===== src/rtl/alu_seq_pkg.sv =====
// Shared opcodes, FSM state type and flag-vector layout for the sequential ALU.
package alu_seq_pkg;

  localparam logic [2:0] OP_ADD = 3'b000;
  localparam logic [2:0] OP_SUB = 3'b001;
  localparam logic [2:0] OP_AND = 3'b010;
  localparam logic [2:0] OP_OR  = 3'b011;
  localparam logic [2:0] OP_XOR = 3'b100;
  localparam logic [2:0] OP_SHL = 3'b101;
  localparam logic [2:0] OP_SHR = 3'b110;
  localparam logic [2:0] OP_MUL = 3'b111;

  typedef enum logic [1:0] {
    S_IDLE,
    S_BUSY,
    S_DONE
  } state_t;

  // Bit positions inside the registered flag vector.
  localparam int FLG_C = 0;
  localparam int FLG_Z = 1;
  localparam int FLG_N = 2;
  localparam int FLG_V = 3;
  localparam int NFLG  = 4;

endpackage


===== src/rtl/alu_mul_seq.sv =====
// Unsigned shift-add multiplier: loads on i_start, then takes exactly WIDTH cycles.
module alu_mul_seq #(
  parameter int WIDTH = 8
) (
  input  logic                 clk,
  input  logic                 rst,
  input  logic                 i_start,
  input  logic [WIDTH-1:0]     i_a,
  input  logic [WIDTH-1:0]     i_b,
  output logic                 o_busy,
  output logic                 o_done,
  output logic [2*WIDTH-1:0]   o_product
);
  localparam int CW = $clog2(WIDTH + 1);

  logic [WIDTH-1:0]   r_mcand;
  logic [2*WIDTH-1:0] r_prod;
  logic [CW-1:0]      r_cnt;
  logic [WIDTH:0]     w_sum;

  // Low half starts as the multiplier and is consumed LSB-first as the
  // partial product shifts in from the top.
  always_comb begin
    w_sum = {1'b0, r_prod[2*WIDTH-1:WIDTH]};
    if (r_prod[0]) w_sum = w_sum + {1'b0, r_mcand};
  end

  always_ff @(posedge clk) begin
    if (rst) begin
      r_mcand <= '0;
      r_prod  <= '0;
      r_cnt   <= '0;
    end else if (i_start) begin
      r_mcand <= i_a;
      r_prod  <= {{WIDTH{1'b0}}, i_b};
      r_cnt   <= CW'(WIDTH);
    end else if (r_cnt != '0) begin
      r_prod  <= {w_sum, r_prod[WIDTH-1:1]};
      r_cnt   <= r_cnt - 1'b1;
    end
  end

  assign o_busy    = (r_cnt != '0);
  // High during the cycle whose closing edge performs the last step.
  assign o_done    = (r_cnt == CW'(1));
  assign o_product = r_prod;

endmodule


===== src/rtl/alu_seq.sv =====
// Registered ALU with valid/ready handshakes, one op in flight, multi-cycle MUL.
module alu_seq
  import alu_seq_pkg::*;
#(
  parameter int WIDTH = 8,
  parameter int SHW   = $clog2(WIDTH)
) (
  input  logic             clk,
  input  logic             rst,
  input  logic             in_valid,
  output logic             in_ready,
  input  logic [WIDTH-1:0] A,
  input  logic [WIDTH-1:0] B,
  input  logic [2:0]       OP,
  output logic             out_valid,
  input  logic             out_ready,
  output logic [WIDTH-1:0] OUT,
  output logic [WIDTH-1:0] OUT_HI,
  output logic             CARRY,
  output logic             ZERO,
  output logic             NEG,
  output logic             OVF
);
  localparam int M = WIDTH - 1;

  state_t             r_state, w_state_nxt;
  logic [WIDTH-1:0]   r_out;
  logic [NFLG-1:0]    r_flags;
  logic               r_sel_mul;

  logic               w_accept, w_is_mul;
  logic [SHW-1:0]     w_sh;
  logic [WIDTH-1:0]   w_res;
  logic               w_c, w_v;
  logic [NFLG-1:0]    w_flags;
  logic               w_mul_busy, w_mul_done;
  logic [2*WIDTH-1:0] w_prod;

  assign w_is_mul = (OP == OP_MUL);
  assign w_sh     = B[SHW-1:0];
  assign w_accept = in_valid && in_ready;

  // Single-cycle datapath; MUL is handled by the sequential multiplier.
  always_comb begin
    w_res = '0;
    w_c   = 1'b0;
    w_v   = 1'b0;
    case (OP)
      OP_ADD: begin
        {w_c, w_res} = {1'b0, A} + {1'b0, B};
        w_v = (A[M] == B[M]) && (w_res[M] != A[M]);
      end
      OP_SUB: begin
        {w_c, w_res} = {1'b0, A} - {1'b0, B};
        w_v = (A[M] != B[M]) && (w_res[M] != A[M]);
      end
      OP_AND: w_res = A & B;
      OP_OR:  w_res = A | B;
      OP_XOR: w_res = A ^ B;
      // Extra bit beyond the edge catches the last bit shifted out (0 for s=0).
      OP_SHL: {w_c, w_res} = {1'b0, A} << w_sh;
      OP_SHR: {w_res, w_c} = {A, 1'b0} >> w_sh;
      default: ;
    endcase
    w_flags        = '0;
    w_flags[FLG_C] = w_c;
    w_flags[FLG_Z] = (w_res == '0);
    w_flags[FLG_N] = w_res[M];
    w_flags[FLG_V] = w_v;
  end

  always_ff @(posedge clk) begin
    if (rst) r_state <= S_IDLE;
    else     r_state <= w_state_nxt;
  end

  always_comb begin
    w_state_nxt = r_state;
    in_ready    = 1'b0;
    out_valid   = 1'b0;
    case (r_state)
      S_IDLE: begin
        in_ready = 1'b1;
        if (in_valid) w_state_nxt = w_is_mul ? S_BUSY : S_DONE;
      end
      S_BUSY: begin
        if (w_mul_done) w_state_nxt = S_DONE;
      end
      S_DONE: begin
        out_valid = 1'b1;
        in_ready  = out_ready;
        if (out_ready) w_state_nxt = in_valid ? (w_is_mul ? S_BUSY : S_DONE) : S_IDLE;
      end
      default: w_state_nxt = S_IDLE;
    endcase
  end

  always_ff @(posedge clk) begin
    if (rst) begin
      r_out     <= '0;
      r_flags   <= '0;
      r_sel_mul <= 1'b0;
    end else if (w_accept) begin
      r_sel_mul <= w_is_mul;
      if (!w_is_mul) begin
        r_out   <= w_res;
        r_flags <= w_flags;
      end
    end
  end

  alu_mul_seq #(.WIDTH(WIDTH)) u_mul (
    .clk       (clk),
    .rst       (rst),
    .i_start   (w_accept && w_is_mul),
    .i_a       (A),
    .i_b       (B),
    .o_busy    (w_mul_busy),
    .o_done    (w_mul_done),
    .o_product (w_prod)
  );

  // The multiplier's product register is held until the next MUL starts, so it
  // drives the outputs directly once its op is the one being presented.
  always_comb begin
    if (r_sel_mul) begin
      OUT    = w_prod[WIDTH-1:0];
      OUT_HI = w_prod[2*WIDTH-1:WIDTH];
      CARRY  = |w_prod[2*WIDTH-1:WIDTH];
      ZERO   = (w_prod == '0);
      NEG    = w_prod[2*WIDTH-1];
      OVF    = 1'b0;
    end else begin
      OUT    = r_out;
      OUT_HI = '0;
      CARRY  = r_flags[FLG_C];
      ZERO   = r_flags[FLG_Z];
      NEG    = r_flags[FLG_N];
      OVF    = r_flags[FLG_V];
    end
  end

  logic w_unused;
  assign w_unused = w_mul_busy;

endmodule


===== config.mk =====
export PLATFORM = asap7
export DESIGN_NAME = alu_seq
export DESIGN_NICKNAME = d
export VERILOG_FILES = /design/src/rtl/alu_seq_pkg.sv /design/src/rtl/alu_mul_seq.sv /design/src/rtl/alu_seq.sv
export SDC_FILE = /design/constraint.sdc
export NUM_CORES = 1
export LEC_CHECK = 0
export BUFFER_PORTS_ARGS = -buffer_cell BUFx4_ASAP7_75t_R
export CORE_MARGIN = 1.5
export CORE_UTILIZATION = 55
export CORNER = TC
export CTS_CLUSTER_DIAMETER = 5
export DETAILED_ROUTE_END_ITERATION = 6
export PLACE_DENSITY = 0.84
export SYNTH_ARGS = -nofsm -noshare
export SYNTH_HDL_FRONTEND = slang
export SYNTH_HIERARCHICAL = 1
export SYNTH_MINIMUM_KEEP_SIZE = 0
export SYNTH_SLANG_ARGS = --single-unit

===== constraint.sdc =====
# times in ps, capacitances in fF
create_clock -name clk -period 460 [get_ports clk]
set_input_delay 46 -clock clk [delete_from_list [all_inputs] [get_ports clk]]
set_output_delay 46 -clock clk [all_outputs]
set_load 3 [all_outputs]

* Yosys cells after proc, flatten, opt, wreduce, memory -nomap -nowiden
Cells that the tools add are included.
Storage, ports and cells: bits in registers 43
Operators by class: multiplexer cells 22, add/subtract/negate cells 4, bitwise logic cells 4, reduce and logical (&&, ||, !) cells 14, eq/ne operators 17, shift-type cells 2
Operator list (number):
- $pmux 8 s7 | 1
- $mux 8 | 4
- $add 8x8->9 | 2
- $logic_not 16->1 | 1
- $eq 3x3->1 const B | 4
- $mux 2 | 5
- $mux 9 | 1
- $shl 8x3->9 | 1
- $shr 9x3->9 | 1
- $sub 8x8->9 | 1
- $and 8x8->8 | 1
- $logic_not 8->1 | 1
- $mux 4 | 2
- $or 8x8->8 | 1
- $reduce_or 8->1 | 1
- $xor 8x8->8 | 1
- $eq 3x2->1 const B | 2
- $pmux 2 s3 | 1
- $mux 1 | 5
- $eq 4x1->1 const B | 1
- $logic_and 1x1->1 | 4
- $ne 2x2->1 const B | 2
- $pmux 1 s2 | 2
- $pmux 1 s4 | 1
- 15 further kinds | 17

* Longest topological paths before layout
depth after elaboration 5, gate-level depth with buffers 12, gate-level depth less buffers 11

* Modules after synthesis
The synthesis kept the hierarchy.
Modules (own cells, without submodules):
- alu_seq | times used 1, cells each 353, sequential area each 4.082 µm², area an instance 39.730 µm²
- alu_mul_seq | times used 1, cells each 194, sequential area each 8.165 µm², area an instance 24.451 µm²

* Worst setup path before layout
No wires, ideal clock.
path type in2reg, start point in B[0], end point reg r_flags[1], arrival time 371.9 ps, stages 12, slack 67.5 ps, path through BUFx6f -> AND2x4 -> FAx1 -> INVx1 -> FAx1 -> INVx1 -> AO22x1 -> NAND2x1 -> AND5x2 -> AND5x1 -> AND5x1 -> AO33x2
Between the ends: word-level cells in the longest chain between the ends 3
Ends and longest elaborated chain:
- start, declared | RTL line alu_seq.sv:13 | input logic [WIDTH-1:0] B,
- $sub 8x8->9, or another cell as far along | RTL line alu_seq.sv:54 | {w_c, w_res} = {1'b0, A} - {1'b0, B};
- $pmux 8 s7 (*) | RTL line alu_seq.sv:48 | case (OP)
- $logic_not 8->1 (*) | RTL line alu_seq.sv:67 | w_flags[FLG_Z] = (w_res == '0);
- end signal, assigned | RTL line alu_seq.sv:107 | r_flags <= w_flags;
- end, declared | RTL line alu_seq.sv:28 | logic [NFLG-1:0] r_flags;
Mark *: on every way between the ends. The rest lies on a longest branch, timed or not. A chain may end at the register's enable or synchronous reset.

* Worst setup path in the final report
start point reg u_mul.r_prod[9], in the netlist u_mul/o_product[9], end point out ZERO
Between the ends: word-level cells in the longest chain between the ends 2
Ends and longest elaborated chain:
- start, declared | RTL line alu_mul_seq.sv:17 | logic [2*WIDTH-1:0] r_prod;
- start signal, assigned | RTL line alu_mul_seq.sv:35 | r_prod <= {{WIDTH{1'b0}}, i_b};
- start signal, assigned | RTL line alu_mul_seq.sv:38 | r_prod <= {w_sum, r_prod[WIDTH-1:1]};
- $logic_not 16->1 | RTL line alu_seq.sv:130 | ZERO = (w_prod == '0);
- $mux 1 | RTL line alu_seq.sv:126 | if (r_sel_mul) begin
- end, declared | RTL line alu_seq.sv:20 | output logic ZERO,
No other way between the ends.

==> qor.csv <==
metric,value,unit
row cnt,39,
GRT overflow,0,
predominant post-synthesis flop cell,DFFHQNx1,
CTS Buffer Depth,2,
final setup violation count,0,
largest cells by area after synthesis,"DFFHQNx1 (19%), OA211x2 (9.6%), NAND2x1 (6.3%)",
register area share after synthesis,0.1908,
Final Max Tran Viols,0,
vias post-DR,5386,
root buf cell,BUFx4,
M3 usage,0.1851,
DIE AREA,190.5,um^2
CTS sink cnt,42,
Initial Util,0.5672,
fin crit period,392.2,ps
Netlist cell types,50,
critical path capture point type,output port,
slack of the critical path,67.78,ps
"area leader, netlist",DFFHQNx1,
pwr dens,6216,mW/mm^2
RSZ-0062 raised after global routing,no,
Max Fclk,2.550,GHz
hold_buf cts,0,
Worst VDD drop,3.918,mV
switching share of power,0.3773,
diodes inserted,0,
TNS Setup,0,ps
clk slew on worst S/H paths,27,ps
first-pass GRT wire length,2371,um
post-route ant nets,0,
area delta synth->final,7.065,%
Cell Int Power,0.2659,mW
Die Span Y,13.80,um
vias in the first global route,4705,
H-tree depth,2,
Final Hold Fails,0,
yosys warns,33,
M2 usage,0.2203,
most common cell in the synthesized netlist,INVx1,
IO Port Bufs,44,
"FF+latch count, synth",42,
CP arrival,346,ps
top cell type's share of synthesized area,0.1908,
Gate Count Post-Synth,547,
GP Congestion,0.5993,
nets@finish,590,
Iter 0 DRT Violations,174,
core area,113.2,um^2
Crit Path Class,reg -> out,
placed wire-length estimate,1184,um
CTS Buf Count,5,
critical path startpoint category,register,
post-place setup slack,40.58,ps
Critical Path RT,414,ps
clock network fraction of design power,0.165,
Pleak,59.55,nW
Post-CTS Setup Bufs,0,
Netlist Area Pre-Place,64.18,um^2
Worst Tran Pin Value,152.9,ps
wire per inst,2.333,um
IO Pins,45,
"top cells by count, synth","INVx1 (54), OA211x2 (53), NAND2x1 (46), AND2x2 (42), DFFHQNx1 (42)",
Syn Nets,574,
Pre-Repair DR Iteration Count,4,
Skew-Pair Late Insertion Delay,58,ps
# DRC,0,
WL final,1498,um
Setup Skew,3.805,ps
post-CTS sizing,0,
Hold Crit Class,in -> reg,
Psw,0.1612,mW
largest net degree at the start of global routing,41,
max-cap violations,0,
total track usage,0.09175,
GR Util M4,0.01817,
Seq pwr share,0.337,
vias per cell,8.389,
slew margin rel.,0.5223,
async set-reset flop share out of synthesis,0,
TritonCTS clock tree,done,
Final period util,0.8527,
Comb power frac,0.498,
Crit Path Max Fanout,5,
Syn Area/Cell,0.1173,um^2
layout cell share with drive strength beyond 1,0.4238,
status,"finished, final reports clean",
DIE WIDTH,13.80,um
gr busiest metal,M2,
worst max-delay path: stages, from the launching register on:
cell and delay [ps]:
DFFHQNx1 72, INVx1 29, OR4x1 43, OR5x1 55, OR4x1 45, OAI21x1 10
BUFx4 32
final timing paths:
check | startpoint | endpoint | slack (ps) | depth (start not counted)
min reg2reg | r_out[5] | r_out[5] | 65 | 1
min | rst | r_out[5] | 13 | 2
max reg2reg | r_state[1] | u_mul/o_product[13] | 102 | 6
max | u_mul/o_product[9] | ZERO | 68 | 6
kinds of logic (layout without fill, tap and decap cells):
| kind of cell | after synthesis | in the layout | share of synthesized area |
|---|---|---|---|
| AO/OA/AOI/OAI | 182 | 182 | 0.3521 |
| XOR/XNOR | 19 | 19 | 0.04793 |
| adder cells (fa/ha/maj) | 18 | 18 | 0.04134 |
| buffers and inverters | 98 | 115 | 0.09587 |
| flip-flops | 42 | 42 | 0.1908 |
| AND/OR/NAND/NOR | 188 | 188 | 0.2719 |
state kept, by name, summed over array words and instances (netlist names):
register         count
r_state              2
r_flags              4
u_mul/o_product     16
u_mul/r_cnt          4
r_out                7
r_sel_mul            1
u_mul/r_mcand        8
power groups by stage:
stage	registers (mW)	logic [mW]	clock network, mW
2_1_floorplan	0.145	0.183	0
4_1_cts	0.144	0.211	0.0705
5_1_grt	0.145	0.221	0.0738
3_5_place_dp	0.149	0.210	0
3_3_place_gp	0.148	0.208	0
6_report	0.144	0.213	0.0703
per-stage QoR:
stage          hold slack [ps]  power (mW)  instances  utilization  area [um^2]
3_3_place_gp             64.73      0.3558        634       0.5993        67.81
3_5_place_dp             65.49      0.3590        634       0.5993        67.81
6_report                 13.31      0.4271        642       0.6073        68.72
5_1_grt                  12.39      0.4402        642       0.6073        68.72
2_1_floorplan            41.69      0.3281        547            -        64.18
4_1_cts                  12.64      0.4254        642       0.6073        68.72
final cells by class:
| type | instances | area (um^2) |
|---|---|---|
| multi-input combinational | 407 | 45.78 |
| fill | 589 | 44.44 |
| sequential | 42 | 12.25 |
| timing repair buffer | 48 | 4.841 |
| inverter | 59 | 2.668 |
| tap | 78 | 2.274 |
| clock buffer | 6 | 0.7144 |
| clock inverter | 2 | 0.1895 |
placed cells by master (no fill, tap or decap), drive strengths merged, types with 3 or more instances in the layout:
cell type / count
OAI21: 14
AND2: 44
AOI22: 5
OA211: 53
AOI21: 12
MAJ: 14
OA21: 15
OA22: 3
XNOR2: 14
AO22: 4
NOR2: 17
OR3: 26
AND3: 19
INV: 61
FA: 4
OA31: 3
AO32: 8
AO221: 5
OA33: 7
NAND2: 46
AO31: 4
OR4: 11
XOR2: 5
AND4: 8
AOI211: 7
BUF: 54
DFFHQN: 42
OR2: 8
AND5: 4
AO21: 34
per-layer routing:
layer	wire, um	vias up
M1	-	2006
M2	548	2904
M3	731	438
M4	179	38
M5	39	0
M6	0	0
M7	0	-
(Power assumes the default switching activity.)
